### src/rtl/count_value_reader.sv
// count_value_reader: value-method caller that samples a 4-bit producer counter every PERIOD+2 cycles and unwraps it to EXT_W bits.
// Latency: RV captured in REQ cycle N shows on ext_count/last_sample after the edge ending cycle N+1; sample_valid pulses in cycle N+1.
// Backpressure: REQ holds with EN = RDY until the producer is ready. Optional delta checking under COUNT_VALUE_READER_CHECK_EN.
module count_value_reader #(
    parameter int PERIOD     = 12000000,
    parameter int PRESCALE_W = 24,
    parameter int EXT_W      = 16
) (
    input  logic             CLK,
    input  logic             RST_N,
    input  logic             count_value_RDY,
    output logic             count_value_EN,
    input  logic [3:0]       count_value_RV,
    output logic [EXT_W-1:0] ext_count,
    output logic             sample_valid,
    output logic [3:0]       last_sample,
    output logic [4:0]       led,
    output logic             err
);

    typedef enum logic [1:0] {
        WAIT   = 2'd0,
        REQ    = 2'd1,
        UPDATE = 2'd2
    } state_t;

    localparam logic [PRESCALE_W-1:0] RELOAD = PRESCALE_W'(PERIOD - 1);

    state_t                state;
    state_t                stateNext;
    logic [PRESCALE_W-1:0] prescaler;
    logic                  first;
    logic [3:0]            sample;
    logic [3:0]            delta;

    // Modular difference is the true advance whenever the producer moved fewer than 16 steps.
    assign delta = sample - last_sample;

    always_comb begin
        stateNext      = state;
        count_value_EN = 1'b0;
        sample_valid   = 1'b0;
        case (state)
            WAIT: begin
                if (prescaler == '0) begin
                    stateNext = REQ;
                end
            end
            REQ: begin
                count_value_EN = count_value_RDY & RST_N;
                if (count_value_RDY) begin
                    stateNext = UPDATE;
                end
            end
            UPDATE: begin
                sample_valid = RST_N;
                stateNext    = WAIT;
            end
            default: begin
                stateNext = WAIT;
            end
        endcase
    end

    always_ff @(posedge CLK) begin
        if (!RST_N) begin
            state       <= WAIT;
            prescaler   <= RELOAD;
            first       <= 1'b1;
            sample      <= '0;
            ext_count   <= '0;
            last_sample <= '0;
        end else begin
            state <= stateNext;
            case (state)
                WAIT: begin
                    if (prescaler != '0) begin
                        prescaler <= prescaler - PRESCALE_W'(1);
                    end
                end
                REQ: begin
                    if (count_value_RDY) begin
                        sample <= count_value_RV;
                    end
                end
                UPDATE: begin
                    if (first) begin
                        ext_count <= {{(EXT_W-4){1'b0}}, sample};
                        first     <= 1'b0;
                    end else begin
                        ext_count <= ext_count + EXT_W'(delta);
                    end
                    last_sample <= sample;
                    prescaler   <= RELOAD;
                end
                default: begin
                    prescaler <= RELOAD;
                end
            endcase
        end
    end

`ifdef COUNT_VALUE_READER_CHECK_EN
    // A +1/cycle producer advances PERIOD+2 plus one per stalled REQ cycle between captures.
    localparam logic [3:0] BASE_ADVANCE = 4'((PERIOD + 2) % 16);

    logic [3:0] stall;
    logic [3:0] expectedDelta;
    logic       errReg;

    assign expectedDelta = BASE_ADVANCE + stall;

    always_ff @(posedge CLK) begin
        if (!RST_N) begin
            stall  <= '0;
            errReg <= 1'b0;
        end else begin
            if (state == REQ && !count_value_RDY) begin
                stall <= stall + 4'd1;
            end else if (state == UPDATE) begin
                stall <= '0;
            end
            if (state == UPDATE && !first && delta != expectedDelta) begin
                errReg <= 1'b1;
            end
        end
    end

    assign err = errReg;
`else
    assign err = 1'b0;
`endif

    assign led = {err, ext_count[EXT_W-1 -: 4]};

endmodule

### config.mk
export PLATFORM = asap7
export DESIGN_NAME = count_value_reader
export DESIGN_NICKNAME = d
export VERILOG_FILES = /design/src/rtl/count_value_reader.sv
export SDC_FILE = /design/constraint.sdc
export NUM_CORES = 1
export LEC_CHECK = 0
export ABC_AREA = 0
export BUFFER_PORTS_ARGS = -buffer_cell BUFx2_ASAP7_75t_R
export CAP_MARGIN = 20
export CORE_MARGIN = 0.5
export CORE_UTILIZATION = 41
export CORNER = WC
export DETAILED_ROUTE_END_ITERATION = 7
export PLACE_DENSITY = 0.57
export SETUP_SLACK_MARGIN = 50.0
export SYNTH_ARGS = -nofsm -noshare
export SYNTH_HDL_FRONTEND = slang
export SYNTH_SLANG_ARGS = --single-unit
### constraint.sdc
# times in ps, capacitances in fF
create_clock -name CLK -period 860 [get_ports CLK]
set_clock_uncertainty 20 [all_clocks]
set_input_delay 43 -clock CLK [delete_from_list [all_inputs] [get_ports CLK]]
set_output_delay 43 -clock CLK [all_outputs]
set_load 1 [all_outputs]
==> flow_metrics.py, run 1 <==
metrics = {
    "critical_path": {
        "critPathArrivalTime_ps": 773,
        "cp-start-kind": "register",
        "reg2reg_from": "last_sample[0]$_SDFFE_PN0P_",
        "end_kind": "register",
        "reg2reg_to": "ext_count[12]$_SDFFE_PN0P_",
        "worstSetupPathType": "reg2reg",
        "rrSetupSlack_ps": 134,
        "crit_path_max_fanout": 6,
        "ff2ff_path_depth": 11,
        "cp_data_required_time_ps": 907,
    },
    "detailed_routing": {
        "vias": 2524,
        "drc": 0,
        "dr_wl_m4_microns": 33,
        "drtIter0Drc": 49,
        "drt_first_pass_iters": 2,
        "vias_per_cell": 6.342,
        "dr_wl_m3_microns": 306,
        "post_drt_wl_per_cell_microns": 1.565,
        "drtAntennaViolNets": 0,
        "wl_m2_microns": 266,
        "routed_wl_microns": 623,
    },
    "clock_tree": {
        "clk_pin_slew_ps": 73,
        "cts-buffers-inserted": 5,
        "ctsRootBufferMaster": "BUFx2",
        "clockBufferDepth": 2,
        "cts.sinks": 51,
        "cts_tree": "built",
        "htreeDepth": 2,
        "cts_setup_buffers": 0,
        "clk-insertion-delay-late_ps": 85,
        "cts_resized": 0,
    },
    "yosys": {
        "synth_top_area_cell": "DFFHQNx1",
        "synthFlopType": "DFFHQNx1",
        "synth_warnings": 1,
        "synth_cells": 301,
        "ys_ff_latch": 51,
        "postSynthAreaPerCell_sq_um": 0.1319,
        "synth.most_common_cell": "DFFHQNx1",
        "synth_commonest_cells": "51 x DFFHQNx1, 27 x BUFx2, 27 x NAND2x1",
        "yosys-top-cells-area": "DFFHQNx1 37%, NAND2x1 5.9%, XOR2x2 5.2%",
        "synth_async_sr_flop_share": 0,
        "ys_types": 39,
        "synth_top_area_share": 0.3744,
        "yosysSeqAreaShare": 0.3744,
        "syn-cell-area_sq_um": 39.72,
    },
    "status": {
        "status": "finished clean",
    },
    "floorplanning": {
        "initial_core_util": 0.4180,
        "die_w_microns": 10.84,
        "core_area_sq_um": 95.00,
        "chipHeight_microns": 10.84,
        "die-area_sq_um": 117.5,
        "pin_count": 35,
        "rows": 36,
    },
    "pwr": {
        "power.share.switching": 0.2045,
        "total_power_w": 0.00009545,
        "power_frac_clock": 0.377,
        "p_per_area_nw_per_um2": 2171,
        "seq_power_share": 0.583,
        "ir_drop_v": 0.001093,
        "power_switching_w": 0.00001952,
        "intPower_w": 0.00007532,
        "combPwrFrac": 0.040,
        "leakage_nw": 603.9,
    },
    "timing": {
        "worst_slack_ps": 133.8,
        "final_max_slew_viol_count": 0,
        "relSlewSlack": 0.5346,
        "rsz0062_at_grt": "false",
        "finalSetupTns_ps": 0,
        "finalHoldViolations": 0,
        "hold_ws_ps": 6.834,
        "tightest_slew_ps": 148.9,
        "max_freq_ghz": 1.377,
        "period_share": 0.8444,
        "setup_viol_count_final": 0,
        "min_period_ps": 726.2,
    },
    "final_layout": {
        "area_growth_pct": 10.68,
        "diodes": 0,
        "multi_input_area_sq_um": 21.13,
        "final_core_util": 0.4627,
        "n_fill_cell": 508,
        "layout.nets": 336,
        "regArea_sq_um": 14.87,
        "drive_gt1_frac": 0.3650,
    },
    "global_route": {
        "grt_pass1_wl_microns": 1058,
        "overflow": 0,
        "grt_max_degree": 27,
        "first_global_vias": 2340,
        "grt_util_all_layers": 0.06721,
    },
    "flow_run": {
        "max_cap_viol_count": 0,
    },
    "placement": {
        "place_worst_setup_slack_ps": 145.8,
        "dp.final_hpwl_microns": 437.1,
        "port_buffers": 32,
        "gp_congestion": 0.4979,
    },
    "hold_path": {
        "min_to": "prescaler[12]$_SDFFE_PN1P_",
        "min_path_type": "in2reg",
        "hp-start": "RST_N",
        "hold_depth": 3,
    },
}
cells in the final DEF, fill, tap and decap left out, drive strengths merged:
| cell | Yosys | routed |
|---|---|---|
| AND2 | 10 | 10 |
| AND3 | 24 | 24 |
| AND4 | 13 | 13 |
| AND5 | 4 | 4 |
| AO21 | 17 | 17 |
| AO22 | 1 | 1 |
| AO32 | 2 | 2 |
| AOI21 | 2 | 2 |
| AOI211 | 4 | 4 |
| BUF | 29 | 53 |
| DFFHQN | 51 | 51 |
| FA | 4 | 4 |
| INV | 30 | 30 |
| MAJ | 1 | 1 |
| NAND2 | 28 | 28 |
| NAND3 | 2 | 2 |
| NOR2 | 6 | 6 |
| NOR3 | 2 | 2 |
| OA21 | 9 | 9 |
| OA211 | 13 | 13 |
| OA22 | 1 | 1 |
| OAI21 | 5 | 5 |
| OR2 | 2 | 2 |
| OR3 | 11 | 11 |
| OR4 | 4 | 4 |
| OR5 | 1 | 1 |
| TIELO | 1 | 2 |
| XNOR2 | 10 | 10 |
| XOR2 | 14 | 14 |
final cells by class:
cell class | instances | area share
timing repair buffer | 45 | 0.07463
clock buffer | 8 | 0.02454
sequential | 51 | 0.3383
tie | 2 | 0.001990
tap | 72 | 0.04776
multi-input combinational | 190 | 0.4806
inverter | 30 | 0.03217
power groups by stage:
| stage | Sequential, W | Combinational (W) | Clock [W] |
|---|---|---|---|
| global route | 0.0000557 | 0.00000402 | 0.0000383 |
| detailed placement | 0.0000579 | 0.00000318 | 0 |
| floorplan | 0.0000579 | 0.00000274 | 0 |
| global placement | 0.0000579 | 0.00000318 | 0 |
| finish | 0.0000556 | 0.00000382 | 0.0000360 |
| CTS | 0.0000557 | 0.00000379 | 0.0000368 |
sequential cells by signal, indices dropped and copies added (netlist names):
register and flops:
last_sample 4, sample 4, ext_count 16, prescaler 24, first 1, state 2
metal layers:
metal  vias up  share of wire  global-route usage
M3          80           0.49              0.1313
M7           -              0                   0
M1        1037              -                   -
M5           0          0.026             0.01908
M2        1379           0.43              0.1577
M6           0              0                   0
M4          28          0.053             0.02011
critical path, cell delays in order, from the launching register on:
cell,delay [ps]
DFFHQNx1,121
INVx4,26
NAND2x1,32
FAx1,107
FAx1,68
FAx1,65
FAx1,56
INVx1,29
OR3x1,72
OR3x1,60
XNOR2x1,19
AND2x2,31
through the flow:
stage,area [sq um],std cells
after floorplan,39.76,302
after global routing,43.96,398
after global placement,42.08,379
after detailed placement,42.08,379
after CTS,43.89,397
final,43.96,398
cell families after synthesis:
kind of cell / share of synthesized area
adders and majority gates: 0.02386
buffers and inverters: 0.09251
DFF: 0.3744
AOI/OAI and AO/OA: 0.1498
xor gates and xnor gates: 0.09875
other: 0.001101
and+or+nand+nor: 0.2595
what timing repair did:
| item | 4_1_cts | 5_1_grt |
|---|---|---|
| hold buffers | 10 | 1 |
| hold endpoints to repair | 10 | 1 |
| endpoints found under the setup margin | 0 | 0 |
worst max path at each step:
stage | end | slack, ps | start | depth (start not counted)
floorplan | ext_count[12]$_SDFFE_PN0P_ | 185 | last_sample[0]$_SDFFE_PN0P_ | 11
global placement | ext_count[12]$_SDFFE_PN0P_ | 148 | last_sample[0]$_SDFFE_PN0P_ | 11
detailed placement | ext_count[12]$_SDFFE_PN0P_ | 146 | last_sample[0]$_SDFFE_PN0P_ | 11
CTS | ext_count[12]$_SDFFE_PN0P_ | 133 | last_sample[0]$_SDFFE_PN0P_ | 11
global route | ext_count[12]$_SDFFE_PN0P_ | 92 | last_sample[0]$_SDFFE_PN0P_ | 11
finish | ext_count[12]$_SDFFE_PN0P_ | 134 | last_sample[0]$_SDFFE_PN0P_ | 11
(Power assumes the default switching activity.)
==> run 2, diff against run 1 <==
==> constraint.sdc (replaced) <==
# times in ps, capacitances in fF
create_clock -name CLK -period 670 [get_ports CLK]
set_clock_uncertainty 20 [all_clocks]
set_input_delay 33.5 -clock CLK [delete_from_list [all_inputs] [get_ports CLK]]
set_output_delay 33.5 -clock CLK [all_outputs]
set_load 1 [all_outputs]
==> flow_metrics.py, run 2 (same netlist as run 1, synthesis figures left out) <==
metrics = {
    "critical_path": {
        "critPathArrivalTime_ps": 697,
        "critPathMostFrequentCell": "FAx1",
        "cp_slowest_cell": "DFFHQNx1",
        "cp_num_buf_inv": 2,
        "crit_path_max_fanout": 4,
        "cp_top_family": "adder cells",
        "end_kind": "register",
        "cp-start-kind": "register",
        "worstSetupPathType": "reg2reg",
        "path_cells": "INVx4 > NAND2x2 > FAx1 > FAx1 > FAx1 > FAx1 > INVx1 > OR3x1 > OR3x1 > XNOR2x1 > AND2x2",
        "cp_data_required_time_ps": 720,
        "max_stage_delay_ps": 110,
    },
    "detailed_routing": {
        "drt_first_pass_iters": 4,
        "drc": 0,
        "vias": 2514,
        "vias_per_cell": 6.192,
        "routed_wl_microns": 630,
        "dr_wl_m3_microns": 312,
        "dr_wl_m4_microns": 26,
        "post_drt_wl_per_cell_microns": 1.552,
        "drtAntennaViolNets": 0,
        "drtIter0Drc": 45,
        "wl_m2_microns": 275,
    },
    "timing": {
        "tightest_slew_ps": 155.9,
        "final_max_slew_viol_count": 0,
        "finalSetupTns_ps": 0,
        "setup_viol_count_final": 0,
        "worst_slack_ps": 22.68,
        "finalHoldViolations": 0,
        "hold_ws_ps": 5.791,
        "max_freq_ghz": 1.545,
        "min_period_ps": 647.3,
        "rsz0062_at_grt": "true",
        "relSlewSlack": 0.5127,
        "period_share": 0.9661,
    },
    "floorplanning": {
        "pin_count": 35,
        "core_area_sq_um": 95.00,
        "chipHeight_microns": 10.84,
        "initial_core_util": 0.4180,
        "die_w_microns": 10.84,
        "die-area_sq_um": 117.5,
        "rows": 36,
    },
    "final_layout": {
        "top_register": "prescaler",
        "largest_reg_flops": 24,
        "n_fill_cell": 514,
        "final_cell_mix": "58 x BUFx2, 51 x DFFHQNx1, 26 x INVx1, 26 x NAND2x1, 20 x AND3x1",
        "area_growth_pct": 12.15,
        "layout.nets": 345,
        "stdcell_area_sq_um": 44.54,
        "diodes": 0,
        "reg_top3": "prescaler (24), ext_count (16)",
        "drive_gt1_frac": 0.3832,
        "final_common_cell": "BUFx2",
    },
    "global_route": {
        "grt_util_all_layers": 0.06905,
        "overflow": 0,
        "first_global_vias": 2467,
        "grt_max_degree": 27,
        "grt_pass1_wl_microns": 1093,
    },
    "clock_tree": {
        "ctsRootBufferMaster": "BUFx2",
        "clk_pin_slew_ps": 79,
        "cts_tree": "built",
        "clockBufferDepth": 2,
        "cts.sinks": 51,
        "cts-buffers-inserted": 5,
        "htreeDepth": 2,
        "clk-insertion-delay-late_ps": 89,
    },
    "placement": {
        "place_worst_setup_slack_ps": 11.28,
        "port_buffers": 32,
        "dp.final_hpwl_microns": 439.8,
        "placed_cell_area_sq_um": 42.57,
        "gp_congestion": 0.5047,
    },
    "flow_run": {
        "max_cap_viol_count": 0,
    },
    "pwr": {
        "ir_drop_v": 0.001071,
        "p_per_area_nw_per_um2": 2640,
        "leakage_nw": 618.5,
    },
    "status": {
        "status": "finished clean",
    },
    "hold_path": {
        "min_path_type": "in2reg",
    },
}
run 2: cell count changes in the layout (fill, tap and decap cells not counted), sizes merged:
| cell | change |
|---|---|
| BUF | +7 |
| INV | +1 |
run 2: where the power goes:
group | switching, W | leakage, nW | total [W] | internal (W)
Clock | 0.0000230 | 15.7 | 0.0000413 | 0.0000183
Sequential | 0.000000335 | 143 | 0.0000714 | 0.0000709
Combinational | 0.00000237 | 460 | 0.00000486 | 0.00000203
Total | 0.0000257 | 618 | 0.000118 | 0.0000913
run 2: worst reg2reg max path: cells and delay by family, from the launching register on:
| kind | cells | stage delay, ps |
|---|---|---|
| DFF | 1 | 110 |
| and+or+nand+nor | 4 | 173 |
| xor gates and xnor gates | 1 | 19 |
| buffers and inverters | 2 | 49 |
| adders and majority gates | 4 | 258 |
run 2: repair_timing:
action                                 in CTS  in global routing
setup buffers                               1                  1
gates resized for setup                     0                  0
endpoints found under the hold margin      11                  0
setup endpoints to repair                   7                  7
pin swaps                                   3                  1
hold buffers                               12                  0
run 2: path summary, 6_finish.rpt:
check | startpoint | endpoint | slack [ps] | cells past startpoint
setup / recovery | last_sample[0]$_SDFFE_PN0P_ | ext_count[10]$_SDFFE_PN0P_ | 23 | 11
setup reg to reg | last_sample[0]$_SDFFE_PN0P_ | ext_count[10]$_SDFFE_PN0P_ | 23 | 11
hold reg to reg | ext_count[2]$_SDFFE_PN0P_ | ext_count[2]$_SDFFE_PN0P_ | 63 | 1
hold / removal | RST_N | ext_count[0]$_SDFFE_PN0P_ | 6 | 3
run 2: layout make-up:
type	count	area [sq um]	share of cell area
Tie cell	2	0.08748	0.001964
Timing Repair Buffer	54	4.010	0.09002
Tap cell	72	2.100	0.04714
Inverter	30	1.414	0.03175
Clock inverter	1	0.07290	0.001637
Sequential cell	51	14.87	0.3339
Clock buffer	6	0.8019	0.01800
Multi-Input combinational cell	190	21.18	0.4756
run 2: layer usage:
metal	GRT usage	share of wire	vias to the layer above
M2	0.1606	0.44	1354
M3	0.1378	0.50	78
M1	-	-	1054
M7	0	0	-
M4	0.01944	0.041	28
M6	0	0	0
M5	0.01908	0.025	0
run 2: per-stage QoR:
stage	total power, W	util	std cells
finish	0.0001176	0.4688	406
global placement	0.00007829	0.4481	385
detailed placement	0.00007828	0.4481	385
CTS	0.0001187	0.4681	405
floorplan	0.00007768	-	302
global route	0.0001207	0.4688	406
==> run 3, diff against run 2 <==
--- a/config.mk
+++ b/config.mk
@@ -11,7 +11,9 @@
 export CORE_MARGIN = 0.5
 export CORE_UTILIZATION = 41
 export CORNER = WC
+export CTS_CLUSTER_DIAMETER = 40
 export DETAILED_ROUTE_END_ITERATION = 7
+export MAX_ROUTING_LAYER = M5
 export PLACE_DENSITY = 0.57
 export SETUP_SLACK_MARGIN = 50.0
 export SYNTH_ARGS = -nofsm -noshare
==> flow_metrics.py, run 3 (same netlist as run 1, synthesis figures left out) <==
metrics = {
    "timing": {
        "tightest_slew_ps": 158.2,
        "final_max_slew_viol_count": 0,
        "finalSetupTns_ps": 0,
        "rsz0062_at_grt": "true",
        "max_freq_ghz": 1.532,
        "finalHoldViolations": 0,
        "worst_slack_ps": 17.31,
        "period_share": 0.9742,
        "setup_viol_count_final": 0,
        "min_period_ps": 652.7,
        "relSlewSlack": 0.5057,
    },
    "critical_path": {
        "max_stage_delay_ps": 109,
        "end_kind": "register",
        "worstSetupPathType": "reg2reg",
        "crit_cells": 11,
        "path_cells": "INVx4 > NAND2x2 > FAx1 > FAx1 > FAx1 > FAx1 > INVx1 > BUFx2 > OR3x1 > XNOR2x2 > AND2x2",
        "reg2reg_from": "last_sample[0]$_SDFFE_PN0P_",
        "cp_num_buf_inv": 3,
        "cp-start-kind": "register",
        "critPathCapture": "ext_count[5]$_SDFFE_PN0P_",
        "rrSetupSlack_ps": 17,
        "ff2ff_path_depth": 11,
        "reg2reg_to": "ext_count[5]$_SDFFE_PN0P_",
        "crit_start": "last_sample[0]$_SDFFE_PN0P_",
        "crit_path_max_fanout": 4,
        "critPathMostFrequentCell": "FAx1",
        "critPathArrivalTime_ps": 704,
        "cp_top_family": "adder cells",
        "cp_data_required_time_ps": 721,
        "cp_slowest_cell": "DFFHQNx1",
    },
    "global_route": {
        "grt_max_degree": 27,
        "grt_pass1_wl_microns": 1100,
        "grt_util_all_layers": 0.09111,
        "first_global_vias": 2501,
        "overflow": 0,
    },
    "final_layout": {
        "final_core_util": 0.4736,
        "top_register": "prescaler",
        "diodes": 0,
        "area_growth_pct": 13.29,
        "fin_cells": 411,
        "largest_reg_flops": 24,
        "layout.nets": 349,
        "final_cell_mix": "62 x BUFx2, 51 x DFFHQNx1, 26 x INVx1, 26 x NAND2x1, 20 x AND3x1",
        "reg_top3": "prescaler (24), ext_count (16)",
        "drive_gt1_frac": 0.3923,
        "final_common_cell": "BUFx2",
    },
    "clock_tree": {
        "cts.sinks": 51,
        "cts_tree": "built",
        "clk_pin_slew_ps": 75,
        "ctsRootBufferMaster": "BUFx2",
        "htreeDepth": 2,
        "clk-insertion-delay-late_ps": 90,
        "cts-buffers-inserted": 5,
        "clockBufferDepth": 2,
    },
    "detailed_routing": {
        "drc": 0,
        "drtIter0Drc": 74,
        "vias_per_cell": 6.207,
        "post_drt_wl_per_cell_microns": 1.569,
        "vias": 2551,
        "drtAntennaViolNets": 0,
        "wl_m2_microns": 263,
        "dr_wl_m4_microns": 27,
        "routed_wl_microns": 645,
        "drt_first_pass_iters": 2,
        "dr_wl_m3_microns": 332,
    },
    "hold_path": {
        "min_path_type": "in2reg",
        "hp-start": "count_value_RV[3]",
    },
    "pwr": {
        "p_per_area_nw_per_um2": 2731,
        "power.share.switching": 0.2074,
        "combPwrFrac": 0.040,
        "leakage_nw": 626.6,
        "power_frac_clock": 0.379,
        "ir_drop_v": 0.001084,
        "seq_power_share": 0.581,
        "intPower_w": 0.00009678,
        "power_switching_w": 0.00002549,
    },
    "placement": {
        "placed_cells": 385,
        "dp.final_hpwl_microns": 450.5,
        "place_worst_setup_slack_ps": 9.209,
        "gp_congestion": 0.5158,
        "port_buffers": 32,
    },
    "floorplanning": {
        "die-area_sq_um": 117.5,
        "initial_core_util": 0.4180,
        "die_w_microns": 10.84,
        "core_area_sq_um": 95.00,
        "pin_count": 35,
        "rows": 36,
        "chipHeight_microns": 10.84,
    },
    "flow_run": {
        "max_cap_viol_count": 0,
    },
    "status": {
        "status": "finished clean",
    },
}
-- run 3: cell count changes in the layout (fill, tap and decap cells not counted) --
| cell | before | now |
|---|---|---|
| BUFx2 | 58 | 62 |
| BUFx6f | 1 | 0 |
| INVx3 | 2 | 1 |
| BUFx10 | 0 | 1 |
| BUFx3 | 0 | 2 |
-- run 3: cell type report --
class                      count  area [sq um]
inverter                      30         1.414
fill                         525         50.01
tap                           72         2.100
clock buffer                   8         1.079
tie                            2       0.08748
multi-input combinational    190         21.18
timing repair buffer          58         4.257
sequential                    51         14.87
-- run 3: repair_timing --
action	4_1_cts	5_1_grt
hold buffers	12	1
cloned	0	0
setup endpoints to repair	7	7
gates resized for setup	0	2
setup buffers	1	4
pin swaps	3	4
hold endpoints to repair	12	1
-- run 3: layer usage --
layer	vias to the layer above	track usage	part of all wire
M1	1065	-	-
M2	1382	0.1504	0.41
M3	72	0.1449	0.51
M4	32	0.02145	0.042
M5	0	0.02532	0.033
M6	0	-	0
M7	-	-	0
-- run 3: worst min-delay path by stage --
stage,slack (ps),cells after the start,endpoint
after floorplan,55,3,prescaler[1]$_SDFFE_PN1P_
after global placement,65,1,ext_count[2]$_SDFFE_PN0P_
after detailed placement,65,1,ext_count[2]$_SDFFE_PN0P_
after CTS,3,3,ext_count[0]$_SDFFE_PN0P_
after global routing,3,4,sample[3]$_SDFFE_PN0P_
final,13,4,sample[3]$_SDFFE_PN0P_
-- run 3: worst reg2reg max path, stage by stage, from the launching register on --
cell,delay (ps)
DFFHQNx1,109
INVx4,19
NAND2x2,23
FAx1,87
FAx1,59
FAx1,60
FAx1,56
INVx1,31
BUFx2,35
OR3x1,58
XNOR2x2,50
AND2x2,28
-- run 3: metrics by stage --
step	instance area [sq um]	total power, W	hold slack [ps]
6_report	44.99	0.0001229	12.61
2_1_floorplan	39.82	0.00007768	54.97
4_1_cts	44.60	0.0001237	3.231
3_5_place_dp	42.57	0.00007829	65.20
3_3_place_gp	42.57	0.00007829	65.32
5_1_grt	44.99	0.0001263	2.935
-- run 3: power groups by stage --
stage | sequential, W | clock, W | combinational (W)
CTS | 0.0000714 | 0.0000474 | 0.00000491
detailed placement | 0.0000743 | 0 | 0.00000396
floorplan | 0.0000743 | 0 | 0.00000339
global placement | 0.0000743 | 0 | 0.00000397
finish | 0.0000714 | 0.0000466 | 0.00000496
global route | 0.0000715 | 0.0000496 | 0.00000522
